[config.mk]
export PLATFORM = asap7
export DESIGN_NAME = itch_msg_framer
export DESIGN_NICKNAME = d
export VERILOG_FILES = /design/src/rtl/itch_msg_framer_pkg.sv /design/src/rtl/itch_msg_framer.sv
export SDC_FILE = /design/constraint.sdc
export NUM_CORES = 1
export LEC_CHECK = 0
export ABC_AREA = 1
export BUFFER_PORTS_ARGS = -buffer_cell BUFx2_ASAP7_75t_R
export CAP_MARGIN = 15
export CELL_PAD_IN_SITES_DETAIL_PLACEMENT = 0
export CELL_PAD_IN_SITES_GLOBAL_PLACEMENT = 2
export CORE_MARGIN = 1
export CORE_UTILIZATION = 41
export CORNER = BC
export CTS_CLUSTER_DIAMETER = 50
export DETAILED_ROUTE_END_ITERATION = 7
export PLACE_DENSITY_LB_ADDON = 0.1
export SLEW_MARGIN = 20
export SYNTH_ARGS = -nofsm -noshare
export SYNTH_HDL_FRONTEND = slang
export SYNTH_SLANG_ARGS = --single-unit
[constraint.sdc]
# times in ps, capacitances in fF
create_clock -name clkIn -period 320 [get_ports clkIn]
set_input_delay 32 -clock clkIn [delete_from_list [all_inputs] [get_ports clkIn]]
set_output_delay 32 -clock clkIn [all_outputs]
set_load 1 [all_outputs]
[src/rtl/itch_msg_framer_pkg.sv]
// Shared ITCH framing definitions: length-prefix size, message type codes and framer states.
package itch_msg_framer_pkg;

    localparam int ITCH_LEN_BYTES = 2;

    localparam logic [7:0] ITCH_TYPE_ADD_ORDER      = 8'h41;  // 'A'
    localparam logic [7:0] ITCH_TYPE_ORDER_DELETE   = 8'h44;  // 'D'
    localparam logic [7:0] ITCH_TYPE_ORDER_EXECUTED = 8'h45;  // 'E'
    localparam logic [7:0] ITCH_TYPE_SYSTEM_EVENT   = 8'h53;  // 'S'

    typedef enum logic [1:0] {
        LEN_HI,
        LEN_LO,
        BODY,
        DROP
    } itchFramerStateType;

endpackage

[src/rtl/itch_msg_framer.sv]
// Splits a MoldUDP64 payload stream (2-byte BE length + body) into framed ITCH messages
// with start/end markers, type, length, error pulse and a completed-message count.
module itch_msg_framer
    import itch_msg_framer_pkg::*;
#(
    parameter int MAX_MSG_LEN  = 64,
    parameter int IDLE_TIMEOUT = 8
) (
    input  logic        clkIn,
    input  logic        rstIn,
    input  logic [7:0]  itchDataIn,
    input  logic        itchDataValidIn,
    output logic [7:0]  msgDataOut,
    output logic        msgValidOut,
    output logic        msgStartOut,
    output logic        msgEndOut,
    output logic [7:0]  msgTypeOut,
    output logic [15:0] msgLenOut,
    output logic        msgErrOut,
    output logic [31:0] msgCntOut
);

    localparam logic [15:0] MAX_LEN     = 16'(MAX_MSG_LEN);
    localparam logic [7:0]  TIMEOUT_VAL = 8'(IDLE_TIMEOUT);

    itchFramerStateType stateReg, stateNext;
    logic [7:0]  lenHiReg, lenHiNext;
    logic [15:0] remainingReg, remainingNext;
    logic [7:0]  idleTimerReg, idleTimerNext;

    logic [7:0]  dataNext;
    logic        validNext, startNext, endNext, errNext;
    logic [7:0]  typeNext;
    logic [15:0] lenOutNext;
    logic [31:0] cntNext;

    logic [15:0] lenWord;
    logic        timeoutHit;

    assign lenWord    = {lenHiReg, itchDataIn};
    // The timer only runs mid-message; a valid byte on the would-be timeout cycle wins.
    assign timeoutHit = (stateReg != LEN_HI) && !itchDataValidIn
                        && ((idleTimerReg + 8'd1) == TIMEOUT_VAL);

    always_comb begin
        stateNext     = stateReg;
        lenHiNext     = lenHiReg;
        remainingNext = remainingReg;
        idleTimerNext = idleTimerReg;
        dataNext      = msgDataOut;
        validNext     = 1'b0;
        startNext     = 1'b0;
        endNext       = 1'b0;
        errNext       = 1'b0;
        typeNext      = msgTypeOut;
        lenOutNext    = msgLenOut;
        cntNext       = msgCntOut;

        if (itchDataValidIn || stateReg == LEN_HI || timeoutHit) begin
            idleTimerNext = 8'd0;
        end else begin
            idleTimerNext = idleTimerReg + 8'd1;
        end

        unique case (stateReg)
            LEN_HI: begin
                if (itchDataValidIn) begin
                    lenHiNext = itchDataIn;
                    stateNext = LEN_LO;
                end
            end
            LEN_LO: begin
                if (itchDataValidIn) begin
                    if (lenWord == 16'd0) begin
                        errNext   = 1'b1;
                        stateNext = LEN_HI;
                    end else if (lenWord > MAX_LEN) begin
                        errNext       = 1'b1;
                        remainingNext = lenWord;
                        stateNext     = DROP;
                    end else begin
                        lenOutNext    = lenWord;
                        remainingNext = lenWord;
                        stateNext     = BODY;
                    end
                end else if (timeoutHit) begin
                    errNext   = 1'b1;
                    stateNext = LEN_HI;
                end
            end
            BODY: begin
                if (itchDataValidIn) begin
                    validNext     = 1'b1;
                    dataNext      = itchDataIn;
                    remainingNext = remainingReg - 16'd1;
                    // msgLenOut was latched with the accepted length, so equality marks byte one.
                    if (remainingReg == msgLenOut) begin
                        startNext = 1'b1;
                        typeNext  = itchDataIn;
                    end
                    if (remainingReg == 16'd1) begin
                        endNext   = 1'b1;
                        cntNext   = msgCntOut + 32'd1;
                        stateNext = LEN_HI;
                    end
                end else if (timeoutHit) begin
                    errNext   = 1'b1;
                    stateNext = LEN_HI;
                end
            end
            DROP: begin
                if (itchDataValidIn) begin
                    remainingNext = remainingReg - 16'd1;
                    if (remainingReg == 16'd1) begin
                        stateNext = LEN_HI;
                    end
                end else if (timeoutHit) begin
                    errNext   = 1'b1;
                    stateNext = LEN_HI;
                end
            end
            default: stateNext = LEN_HI;
        endcase
    end

    always_ff @(posedge clkIn) begin
        if (rstIn) begin
            stateReg     <= LEN_HI;
            lenHiReg     <= 8'd0;
            remainingReg <= 16'd0;
            idleTimerReg <= 8'd0;
            msgDataOut   <= 8'd0;
            msgValidOut  <= 1'b0;
            msgStartOut  <= 1'b0;
            msgEndOut    <= 1'b0;
            msgTypeOut   <= 8'd0;
            msgLenOut    <= 16'd0;
            msgErrOut    <= 1'b0;
            msgCntOut    <= 32'd0;
        end else begin
            stateReg     <= stateNext;
            lenHiReg     <= lenHiNext;
            remainingReg <= remainingNext;
            idleTimerReg <= idleTimerNext;
            msgDataOut   <= dataNext;
            msgValidOut  <= validNext;
            msgStartOut  <= startNext;
            msgEndOut    <= endNext;
            msgTypeOut   <= typeNext;
            msgLenOut    <= lenOutNext;
            msgErrOut    <= errNext;
            msgCntOut    <= cntNext;
        end
    end

endmodule

=== Word-level counts from Yosys, hierarchy flattened ===
Cells that the tools add are included.

* $lt $le $gt $ge: 1
* Bitwise logic cells: 4
* Add/sub/neg operators: 3
* Reduce and logical (&&, ||, !) cells: 20
* Equal/unequal tests: 11
* Mux-type cells: 21

{| class="wikitable"
|+ Operators by type and width
! cell !! number
|-
| 2-to-1 mux 16 bit || 3
|-
| adder 32 x 1 -> 32 bit (second input constant) || 1
|-
| one-hot mux 16 bit (2 select lines) || 1
|-
| == test 16 x 1 -> 1 bit (second input constant) || 1
|-
| == test 16 bit || 1
|-
| > comparator 16 x 7 -> 1 bit (second input constant) || 1
|-
| zero test 16 bit || 1
|-
| subtractor 16 x 1 -> 16 bit (second input constant) || 1
|-
| 2-to-1 mux 2 bit || 6
|-
| 2-to-1 mux 1 bit || 9
|-
| adder 8 x 1 -> 8 bit (second input constant) || 1
|-
| == test 8 x 4 -> 1 bit (second input constant) || 1
|-
| AND reduction 4 bit || 2
|-
| inequality test 2 bit (second input constant) || 3
|-
| one-hot mux 2 bit (3 select lines) || 1
|-
| AND reduction 2 bit || 3
|-
| AND reduction 3 bit || 2
|-
| OR reduction 2 bit || 3
|-
| == test 2 bit (second input constant) || 2
|-
| inverter 1 bit || 4
|-
| nonzero test 2 bit || 2
|-
| inequality test 3 x 2 -> 1 bit (second input constant) || 1
|-
| OR reduction 3 bit || 1
|-
| == test 2 x 1 -> 1 bit (second input constant) || 1
|-
| other kinds (6) || 8
|}

* Bits in registers: 102
* Output and inout bits: 68
* Input bits: 11

=== Longest topological paths before layout ===
Gate-level depths: netlist (run 1).

* Word-level depth: 6
* Depth in mapped cells: 10

=== Worst setup path before layout (run 1) ===
OpenSTA, ideal clock, no wires.

* Path kind: register to register
* Start: reg remainingReg[0]
* End: reg msgCntOut[17]
* Clock period less this slack: 210.1 ps
* Cell stages (with the launch flop): 11
* Setup time: 15.0 ps
* Data required time: 305.0 ps
* Slack: 109.9 ps
* Path buffers: 0
* Arrival: 195.1 ps
* Cell sequence: DFFHQNx1 INVx2 NAND2x1 NOR2x1 NAND2x1 NOR2x2 NAND2x2 NOR2x2 NAND2x1 OA21x2 OA21x2

* Cells in the longest elaborated chain, start to end: 2

{| class="wikitable"
|+ RTL lines
! element !! RTL line !! RTL
|-
| start: declaration || itch_msg_framer.sv:28 || <nowiki>logic [15:0] remainingReg, remainingNext;</nowiki>
|-
| start signal: assignment || itch_msg_framer.sv:143 || <nowiki>remainingReg <= remainingNext;</nowiki>
|-
| == test 16 x 1 -> 1 bit || itch_msg_framer.sv:101 || <nowiki>if (remainingReg == 16'd1) begin</nowiki>
|-
| AND reduction 3 bit (no source line) || -- ||
|-
| end signal: assignment || itch_msg_framer.sv:152 || <nowiki>msgCntOut <= cntNext;</nowiki>
|-
| end: declaration || itch_msg_framer.sv:20 || <nowiki>output logic [31:0] msgCntOut</nowiki>
|}

No other way between the ends.
A chain may end at the register's enable or synchronous reset.

=== Worst setup path after layout (run 1) ===
* Start: reg remainingReg[5]
* End: reg msgCntOut[20]

The elaborated chain is that of the path after synthesis.

==> results of run 1 <==
-- layout make-up --
type | instances | share of cell area
multi-input cells | 495 | 0.524
flip-flops and latches | 102 | 0.295
repair buffers | 84 | 0.0621
inverters | 134 | 0.0590
well taps | 108 | 0.0312
clock inverters | 6 | 0.0152
clock buffers | 10 | 0.0134
-- cells in the final DEF, fill, tap and decap left out, drive strengths merged --
cell type  instances
AO21              31
NAND2             73
AND3              43
OAI21             38
BUF               94
OA211              9
NOR3               8
AOI22              4
XOR2              14
AOI211             3
AND4               8
AOI221             1
NAND3             15
OR3                1
DFFHQN           102
AOI21             46
OAI22              3
OA21              41
AO32               1
AND2              35
INV              136
AND5               2
NOR2              85
CKINVDC            4
OR4               20
XNOR2             12
OR5                2
-- logic make-up (layout without fill, tap and decap cells) --
logic type	after synthesis	in the layout	synth area share
AOI/OAI and AO/OA	177	177	0.215
xor gates and xnor gates	26	26	0.0457
buffers and inverters	166	234	0.0940
DFF	102	102	0.326
and+or+nand+nor	292	292	0.319
-- state kept, by name, indices dropped and copies added (netlist names) --
signal	cells
msgCntOut	32
msgLenOut	16
remainingReg	16
idleTimerReg	8
lenHiReg	8
msgDataOut	8
msgTypeOut	8
stateReg	2
msgEndOut	1
msgErrOut	1
msgStartOut	1
msgValidOut	1
-- worst paths after layout --
check | to | slack, ps | cells after the start
hold reg to reg | msgCntOut[7]$_SDFFE_PP0P_ | 46 | 1
hold / removal | msgDataOut[1]$_SDFFE_PP0P_ | 6 | 3
setup reg to reg | msgCntOut[20]$_SDFFE_PP0P_ | 75 | 7
setup / recovery | msgCntOut[20]$_SDFFE_PP0P_ | 75 | 7
-- synthesized netlist by cell type (2+ instances only) --
cell | number | area (um2)
OAI21x1 | 38 | 4.43
AO21x1 | 31 | 2.71
NAND2x2 | 4 | 0.583
NOR3x1 | 8 | 1.28
AOI22x1 | 4 | 0.583
BUFx2 | 21 | 1.53
AOI211x1 | 3 | 0.525
AND2x2 | 34 | 2.97
NOR2x2 | 9 | 1.31
AND3x1 | 43 | 3.76
NAND3x1 | 11 | 1.76
AOI21x1 | 46 | 5.37
OR4x1 | 20 | 2.04
INVx2 | 3 | 0.175
INVx1 | 130 | 5.69
DFFHQNx1 | 102 | 29.7
NAND2x1 | 69 | 6.04
OA211x2 | 9 | 1.05
XOR2x2 | 14 | 2.25
AND5x1 | 2 | 0.233
NOR2x1 | 76 | 6.65
OA21x2 | 41 | 4.18
XNOR2x2 | 12 | 1.92
NAND3x2 | 4 | 1.17
AND4x1 | 7 | 0.714
OR5x1 | 2 | 0.233
OAI22x1 | 3 | 0.437
BUFx3 | 7 | 0.612
BUFx4f | 3 | 0.350
-- power by group --
group | leakage (nW) | switching, mW | total (mW) | internal [mW]
sequential | 16.8 | 0.0328 | 0.545 | 0.513
clock | 1.71 | 0.196 | 0.324 | 0.129
combinational | 43.2 | 0.223 | 0.375 | 0.152
-- critical path, stage by stage (launching register included) --
cell      delay (ps)
DFFHQNx1          53
NAND2x1           26
INVx1             17
AND4x2            21
NAND3x2           25
NOR2x2            45
AND2x2            31
OA21x2            16
-- metal layers --
layer | track usage | routed length [um] | vias to the layer above
M1 | - | - | 2583
M2 | 0.217 | 913 | 3422
M3 | 0.161 | 902 | 237
M4 | 0.0286 | 133 | 35
M5 | 0.0149 | 33 | 0
M6 | 0 | 0 | 0
M7 | 0 | 0 | -
==> flow_metrics.py, run 1 <==
metrics = {
    "yosys": {
        "avgSynthCellArea_um2": 0.120,
        "synth_area_um2": 91.2,
        "ys_warn_count": 1,
        "ys_types": 36,
        "synthCells": 763,
        "ys_ff_latch": 102,
        "synth_fp_nets": 774,
        "synth_ff_type": "DFFHQNx1",
        "synth-async-reset-ratio": 0,
        "synth_seq_area_share": 0.326,
    },
    "power_and_ir_drop": {
        "peakVddDrop_v": 0.00357,
        "p_leak_nw": 61.7,
        "p_total_mw": 1.24,
        "p_per_area_mw_per_mm2": 12300,
    },
    "routing": {
        "wl_per_cell_um": 2.11,
        "vias": 6277,
        "vias_per_cell": 6.68,
        "drt_iter0_drc": 101,
        "post-route-drc-count": 0,
        "wirelength_um": 1980,
        "drt-pass1-iter-count": 4,
        "antenna_left": 0,
    },
    "clocking": {
        "postCtsHoldBufs": 0,
        "clkLatencyLatePin_ps": 52,
        "cts.sinks": 102,
        "cts-buffers-inserted": 9,
        "cts-htree-levels": 3,
        "cts-root-buf": "BUFx4",
        "postCtsSetupRepairBufs": 0,
        "cts_tree": "done",
        "clk_pin_slew_ps": 26,
        "cts_resized": 0,
        "clk_path_buf_depth": 2,
    },
    "timing": {
        "setup_violations": 0,
        "skew_ps": 4.27,
        "slew_violations": 0,
        "relSlewSlack": 0.609,
        "max_freq_mhz": 4080,
        "hold_violations": 0,
        "setup_slack_ps": 74.9,
        "min_period_over_period": 0.766,
        "worstMarginPinSlew_ps": 125,
        "hold_slack_ps": 6.16,
        "tns_ps": 0,
        "layout_min_cycle_time_ps": 245,
        "rsz0062_at_grt": "no",
    },
    "global_routing": {
        "grt_first_pass_wirelength_um": 3160,
        "gr-total-overflow": 0,
        "track_usage": 0.0864,
        "grt_pass1_vias": 6143,
        "grt_max_degree": 38,
    },
    "floorplan": {
        "ios": 79,
        "fp.dieH_um": 16.9,
        "core_area_um2": 217,
        "die_w_um": 16.9,
        "fp-row-count": 54,
        "initial_core_util": 0.421,
        "dieArea_um2": 286,
    },
    "critical_path": {
        "crit_path_start": "remainingReg[5]$_SDFFE_PP0P_",
        "cp.arrival_ps": 297,
        "crit_required_ps": 372,
        "end_kind": "flop",
        "worstPathMaxFanout": 20,
        "path_class": "reg2reg",
        "worstSetupStartpointType": "flop",
        "r2r_start": "remainingReg[5]$_SDFFE_PP0P_",
    },
    "place": {
        "dpl.cell_count": 923,
        "hpwlAfterDp_um": 1550,
        "io_buffers": 78,
        "gp_congestion": 0.575,
        "preCtsSetupSlack_ps": 77.8,
        "place_area_um2": 98.0,
    },
    "cells_and_area": {
        "drive_gt1_frac": 0.282,
        "diodes": 0,
        "final_area_um2": 101,
        "fin_util": 0.466,
        "multi_input_area_um2": 52.9,
        "nNetsFinal": 837,
        "instances_no_fill": 939,
        "area_delta_synth_final_pct": 10.6,
        "nFillCells": 1193,
        "layout.area.seq_um2": 29.7,
    },
    "worst_hold_path": {
        "holdCritPathClass": "in2reg",
        "min_from": "itchDataIn[1]",
    },
    "job": {
        "max_cap_violations": 0,
    },
    "status": {
        "status": "finished clean",
    },
}
(Power assumes the default switching activity.)
==> run 2, diff against run 1 <==
--- a/config.mk
+++ b/config.mk
@@ -5,13 +5,13 @@
 export SDC_FILE = /design/constraint.sdc
 export NUM_CORES = 1
 export LEC_CHECK = 0
-export ABC_AREA = 1
+export ABC_AREA = 0
 export BUFFER_PORTS_ARGS = -buffer_cell BUFx2_ASAP7_75t_R
 export CAP_MARGIN = 15
 export CELL_PAD_IN_SITES_DETAIL_PLACEMENT = 0
 export CELL_PAD_IN_SITES_GLOBAL_PLACEMENT = 2
 export CORE_MARGIN = 1
-export CORE_UTILIZATION = 41
+export CORE_UTILIZATION = 35
 export CORNER = BC
 export CTS_CLUSTER_DIAMETER = 50
 export DETAILED_ROUTE_END_ITERATION = 7
==> constraint.sdc (replaced) <==
# times in ps, capacitances in fF
create_clock -name clkIn -period 220 [get_ports clkIn]
set_input_delay 22 -clock clkIn [delete_from_list [all_inputs] [get_ports clkIn]]
set_output_delay 22 -clock clkIn [all_outputs]
set_load 1 [all_outputs]
==> run 2 against run 1 <==
Net effect:
- synthesized cell count is 20% lower
- sequential share of layout area is 2.4 points higher
- via count is 3.6% lower
- worst setup slack worse by 70 ps
- synthesized area is 14% lower
- critical path type unchanged
- largest cell class unchanged
- largest power group unchanged
==> flow_metrics.py, run 2 <==
metrics = {
    "yosys": {
        "synth_common_cells": "102 x DFFHQNx1, 90 x INVx1, 43 x NAND2x1",
        "synth_most_common_cell": "DFFHQNx1",
        "synth_area_um2": 78.7,
        "synth_seq_area_share": 0.378,
        "synth-async-reset-ratio": 0,
        "synth_area_leaders": "DFFHQNx1 38%, OA211x2 5.2%, INVx1 5.0%",
        "ys_warn_count": 1,
        "synth_fp_nets": 620,
        "ys_ff_latch": 102,
        "avgSynthCellArea_um2": 0.129,
        "yosysTopAreaCellShare": 0.378,
        "yosysTopAreaCell": "DFFHQNx1",
        "synthCells": 609,
        "ys_types": 38,
        "synth_ff_type": "DFFHQNx1",
    },
    "critical_path": {
        "worstPathMaxFanout": 16,
        "cp.arrival_ps": 254,
        "worstSetupStartpointType": "flop",
        "endpoint": "msgCntOut[12]$_SDFFE_PP0P_",
        "r2r_start": "remainingReg[3]$_SDFFE_PP0P_",
        "path_class": "reg2reg",
        "r2r_setup_slack_ps": 4,
        "crit_required_ps": 258,
        "reg2reg_depth": 7,
        "end_kind": "flop",
        "crit_path_start": "remainingReg[3]$_SDFFE_PP0P_",
        "r2r_end": "msgCntOut[12]$_SDFFE_PP0P_",
    },
    "global_routing": {
        "track_usage": 0.0792,
        "grt_pass1_vias": 5561,
        "grt_max_degree": 43,
        "grt_first_pass_wirelength_um": 2880,
        "gr-total-overflow": 0,
    },
    "clocking": {
        "cts-htree-levels": 3,
        "clk_path_buf_depth": 2,
        "clkLatencyLatePin_ps": 50,
        "cts-buffers-inserted": 9,
        "cts-root-buf": "BUFx4",
        "cts.sinks": 102,
        "clk_pin_slew_ps": 24,
        "cts_tree": "done",
    },
    "place": {
        "gp_congestion": 0.547,
        "io_buffers": 78,
        "hpwlAfterDp_um": 1370,
    },
    "timing": {
        "max_freq_mhz": 4640,
        "min_period_over_period": 0.980,
        "worstMarginPinSlew_ps": 92.6,
        "skew_ps": 3.76,
        "setup_violations": 0,
        "slew_violations": 0,
        "rsz0062_at_grt": "yes",
        "hold_violations": 0,
        "layout_min_cycle_time_ps": 216,
        "relSlewSlack": 0.711,
    },
    "cells_and_area": {
        "layout_commonest_cell": "DFFHQNx1",
        "largest_reg_flops": 32,
        "final_cell_mix": "102 x DFFHQNx1, 90 x INVx1, 82 x BUFx2, 63 x BUFx3, 43 x NAND2x1",
        "diodes": 0,
        "fin_util": 0.420,
        "nFillCells": 1160,
        "top_register": "msgCntOut",
        "top_regs": "msgCntOut (32), msgLenOut (16), remainingReg (16)",
        "area_delta_synth_final_pct": 18.5,
        "nNetsFinal": 747,
        "drive_gt1_frac": 0.386,
    },
    "floorplan": {
        "die_w_um": 17.0,
        "dieArea_um2": 289,
        "ios": 79,
        "initial_core_util": 0.354,
        "fp-row-count": 55,
        "fp.dieH_um": 17.0,
        "core_area_um2": 222,
    },
    "routing": {
        "post-route-drc-count": 0,
        "drt_iter0_drc": 103,
        "drt-pass1-iter-count": 3,
        "wirelength_um": 1880,
        "vias_per_cell": 7.12,
        "wl_per_cell_um": 2.21,
        "vias": 6052,
        "antenna_left": 0,
    },
    "power_and_ir_drop": {
        "p_leak_nw": 62.4,
        "peakVddDrop_v": 0.00437,
        "p_per_area_mw_per_mm2": 17800,
        "p_total_mw": 1.66,
    },
    "status": {
        "status": "finished clean",
    },
    "job": {
        "max_cap_violations": 0,
    },
    "worst_hold_path": {
        "holdCritPathClass": "in2reg",
    },
}
==> run 2: cell types whose count changed in the layout (fill, tap and decap cells not counted), moves of 10 or more <==
cell,change
AOI21x1,-35
OA211x2,+26
AND2x2,-20
INVx1,-39
NAND2x1,-26
NOR2x1,-57
OR2x2,+14
OAI21x1,-26
BUFx3,+58
OA21x2,-33
OR3x1,+36
OR5x1,+12
NAND3x1,-10
==> run 2: power by group <==
| part | switching [mW] | internal [mW] | leakage [nW] |
|---|---|---|---|
| clock network | 0.241 | 0.186 | 1.41 |
| registers | 0.0238 | 0.744 | 16.8 |
| logic | 0.241 | 0.220 | 44.3 |
| total | 0.505 | 1.15 | 62.4 |
==> run 2: worst min-delay path by stage <==
| stage | from | end | slack, ps | cells past startpoint |
|---|---|---|---|---|
| after floorplan | itchDataIn[3] | remainingReg[3]$_SDFFE_PP0P_ | 29 | 2 |
| after global routing | itchDataIn[1] | msgDataOut[1]$_SDFFE_PP0P_ | 5 | 3 |
| after global placement | msgLenOut[11]$_SDFFE_PP0P_ | msgLenOut[11]$_SDFFE_PP0P_ | 46 | 2 |
| after detailed placement | msgCntOut[4]$_SDFFE_PP0P_ | msgCntOut[4]$_SDFFE_PP0P_ | 47 | 2 |
| after CTS | itchDataIn[2] | msgLenOut[2]$_SDFFE_PP0P_ | 5 | 3 |
| final | itchDataIn[1] | msgDataOut[1]$_SDFFE_PP0P_ | 8 | 3 |
==> run 2: cell families after synthesis <==
kind of cell,count (synthesis),synth area share
and+or+nand+nor,235,0.295
buffers and inverters,127,0.0888
AOI/OAI and AO/OA,119,0.185
DFF,102,0.378
xor gates and xnor gates,26,0.0530
==> run 2: area by class of cell <==
cell class / instances / area [um2] / area share
tap: 110 / 3.21 / 0.0344
multi-input combinational: 380 / 42.0 / 0.451
clock inverter: 2 / 0.146 / 0.00156
clock buffer: 13 / 1.62 / 0.0174
sequential: 102 / 29.7 / 0.319
timing repair buffer: 152 / 12.5 / 0.134
inverter: 91 / 3.99 / 0.0428
==> run 2: layer usage <==
metal	GRT usage	vias up	part of all wire	wire (um)
M1	-	2378	-	-
M2	0.198	3326	0.45	848
M3	0.148	281	0.46	861
M4	0.0186	67	0.061	115
M5	0.0232	0	0.029	55
M6	0	0	0	0
M7	0	-	0	0
==> run 2: through the flow <==
stage / cell area [um2] / setup WS [ps] / TNS, ps / hold slack (ps) / std cells
3_5_place_dp: 90.4 / -3.14 / -32.5 / 47.1 / 824
4_1_cts: 92.6 / 0.898 / 0 / 5.46 / 844
6_report: 93.2 / 4.42 / 0 / 7.98 / 850
2_1_floorplan: 78.7 / 1.21 / 0 / 29.5 / 609
3_3_place_gp: 90.4 / -0.0853 / -0.0853 / 46.0 / 824
5_1_grt: 93.2 / -0.842 / -0.842 / 5.08 / 850
==> run 2: critical path, stage by stage, from the launching register on <==
cell	delay, ps
DFFHQNx1	46
AND4x1	31
AND5x2	37
BUFx6f	19
NAND3x2	18
BUFx6f	21
OA21x2	17
NOR3x1	9
==> run 2: repair_timing <==
action                                 in CTS  in global routing
setup endpoints to repair                   6                 11
pin swaps                                   0                  3
cloned                                      0                  0
setup buffers                               1                  6
endpoints found under the hold margin      10                  0
gates resized for setup                     1                  1
hold buffers                                4                  0
==> run 3, diff against run 2 <==
--- a/config.mk
+++ b/config.mk
@@ -16,6 +16,8 @@
 export CTS_CLUSTER_DIAMETER = 50
 export DETAILED_ROUTE_END_ITERATION = 7
 export PLACE_DENSITY_LB_ADDON = 0.1
+export REMOVE_ABC_BUFFERS = 1
+export SKIP_LAST_GASP = 1
 export SLEW_MARGIN = 20
 export SYNTH_ARGS = -nofsm -noshare
 export SYNTH_HDL_FRONTEND = slang
==> run 3 against run 2 <==
Net effect:
- clock power is 8.4% lower
- clock skew is 0.58 ps higher
- sequential share of layout area is 0.22 points lower
- largest power group unchanged
- die area stayed put
- non-clock buffer count is 5 higher
- routed wire length is 0.90% lower
- cell area is 0.69% higher
- power is 1.6% lower
- global-route usage hardly changed
==> flow_metrics.py, run 3 (same netlist as run 2, synthesis figures left out) <==
metrics = {
    "timing": {
        "setup_violations": 0,
        "worstMarginPinSlew_ps": 91.5,
        "layout_min_cycle_time_ps": 215,
        "min_period_over_period": 0.978,
        "max_freq_mhz": 4650,
        "setup_slack_ps": 4.73,
        "hold_violations": 0,
        "tns_ps": 0,
        "skew_ps": 4.35,
        "hold_slack_ps": 5.82,
        "relSlewSlack": 0.714,
        "slew_violations": 0,
        "rsz0062_at_grt": "no",
    },
    "critical_path": {
        "reg2reg_depth": 6,
        "crit_family": "simple AND/OR/NAND/NOR gates",
        "r2r_setup_slack_ps": 5,
        "r2r_end": "msgCntOut[31]$_SDFFE_PP0P_",
        "path_buf_inv": 1,
        "crit_path_start": "remainingReg[2]$_SDFFE_PP0P_",
        "cp.arrival_ps": 256,
        "crit_chain": "AND4x1 -> AND5x2 -> BUFx6f -> NAND3x2 -> OR5x1 -> OAI21x1",
        "worstPathMaxFanout": 18,
        "path_class": "reg2reg",
        "cp_num_cells": 6,
        "end_kind": "flop",
        "slowest_delay_ps": 50,
        "critPathSlowestCell": "DFFHQNx1",
        "endpoint": "msgCntOut[31]$_SDFFE_PP0P_",
        "worstSetupStartpointType": "flop",
        "r2r_start": "remainingReg[2]$_SDFFE_PP0P_",
        "crit_required_ps": 261,
    },
    "job": {
        "max_cap_violations": 0,
    },
    "routing": {
        "wl_per_cell_um": 2.18,
        "vias_per_cell": 6.95,
        "routed-wl-m4_um": 112,
        "vias": 5946,
        "drt-pass1-iter-count": 4,
        "drt_iter0_drc": 161,
        "post-route-drc-count": 0,
        "route.m3.wl_um": 842,
        "wirelength_um": 1860,
        "wl_m2_um": 854,
        "antenna_left": 0,
    },
    "power_and_ir_drop": {
        "p_total_mw": 1.63,
        "peakVddDrop_v": 0.00531,
        "p_leak_nw": 62.4,
        "p_per_area_mw_per_mm2": 17300,
    },
    "global_routing": {
        "gr-total-overflow": 0,
        "grt_max_degree": 40,
        "track_usage": 0.0790,
        "grt_pass1_vias": 5526,
        "grt_first_pass_wirelength_um": 2880,
    },
    "cells_and_area": {
        "nNetsFinal": 752,
        "final_cell_mix": "102 x DFFHQNx1, 90 x INVx1, 81 x BUFx2, 70 x BUFx3, 43 x NAND2x1",
        "top_regs": "msgCntOut (32), msgLenOut (16), remainingReg (16)",
        "largest_reg_flops": 32,
        "drive_gt1_frac": 0.389,
        "nFillCells": 1159,
        "top_register": "msgCntOut",
        "layout.area.seq_um2": 29.7,
        "fin_util": 0.423,
        "diodes": 0,
        "layout_commonest_cell": "DFFHQNx1",
        "multi_input_area_um2": 41.9,
        "area_delta_synth_final_pct": 19.3,
    },
    "place": {
        "preCtsSetupSlack_ps": 4.18,
        "gp_congestion": 0.560,
        "io_buffers": 78,
        "hpwlAfterDp_um": 1400,
    },
    "clocking": {
        "clk_pin_slew_ps": 24,
        "cts.sinks": 102,
        "cts-root-buf": "BUFx4",
        "cts-htree-levels": 3,
        "cts-buffers-inserted": 9,
        "clkLatencyLatePin_ps": 51,
        "cts_tree": "done",
        "clk_path_buf_depth": 2,
    },
    "status": {
        "status": "finished clean",
    },
    "worst_hold_path": {
        "holdCritPathClass": "in2reg",
        "min_from": "itchDataIn[5]",
    },
    "floorplan": {
        "fp.dieH_um": 17.0,
        "fp-row-count": 55,
        "die_w_um": 17.0,
        "core_area_um2": 222,
        "initial_core_util": 0.354,
        "ios": 79,
        "dieArea_um2": 289,
    },
}
## run 3: changes by cell type in the layout (fill, tap and decap cells not counted), sizes merged
| cell | change |
|---|---|
| CKINVDC | +2 |
| BUF | +3 |
| INV | +1 |
## run 3: area by class of cell
class                      instances  share of cell area
clock buffer                      11              0.0118
clock inverter                     5             0.00963
inverter                          91              0.0426
multi-input combinational        380               0.447
sequential                       102               0.317
tap                              110              0.0342
timing repair buffer             157               0.138
## run 3: timing repair
item,4_1_cts,5_1_grt
hold buffers,2,0
gates resized for setup,0,0
setup buffers,0,2
endpoints found under the hold margin,2,0
setup endpoints to repair,0,6
## run 3: how the worst min path moves through the flow
stage | endpoint | cells after the start
floorplan | msgCntOut[12]$_SDFFE_PP0P_ | 1
global placement | msgCntOut[4]$_SDFFE_PP0P_ | 1
detailed placement | msgCntOut[4]$_SDFFE_PP0P_ | 1
CTS | lenHiReg[5]$_SDFFE_PP0P_ | 3
global route | lenHiReg[5]$_SDFFE_PP0P_ | 3
finish | msgLenOut[5]$_SDFFE_PP0P_ | 3
## run 3: worst register-to-register path: cells and delay by family (launching register included)
kind | cells | stage delay, ps
AOI/OAI and AO/OA | 1 | 7
and+or+nand+nor | 4 | 130
buffers and inverters | 1 | 18
DFF | 1 | 50
## run 3: where the power goes
group          internal [mW]  switching (mW)  leakage [nW]
Clock                  0.134           0.258          1.20
Combinational          0.229           0.235          44.4
Sequential             0.744          0.0283          16.8
Total                   1.11           0.521          62.4
## run 3: routing by layer
metal  vias up  GRT usage  share of wire
M3         247      0.146           0.45
M2        3253      0.200           0.46
M1        2390          -              -
M7           -          0              0
M4          56     0.0224          0.060
M5           0     0.0188          0.028
M6           0          0              0
## run 3: through the flow
| stage | cell area [um2] | instances |
|---|---|---|
| 2_1_floorplan | 75.7 | 573 |
| 4_1_cts | 93.7 | 854 |
| 3_3_place_gp | 91.5 | 836 |
| 6_report | 93.9 | 856 |
| 5_1_grt | 93.9 | 856 |
| 3_5_place_dp | 91.5 | 836 |
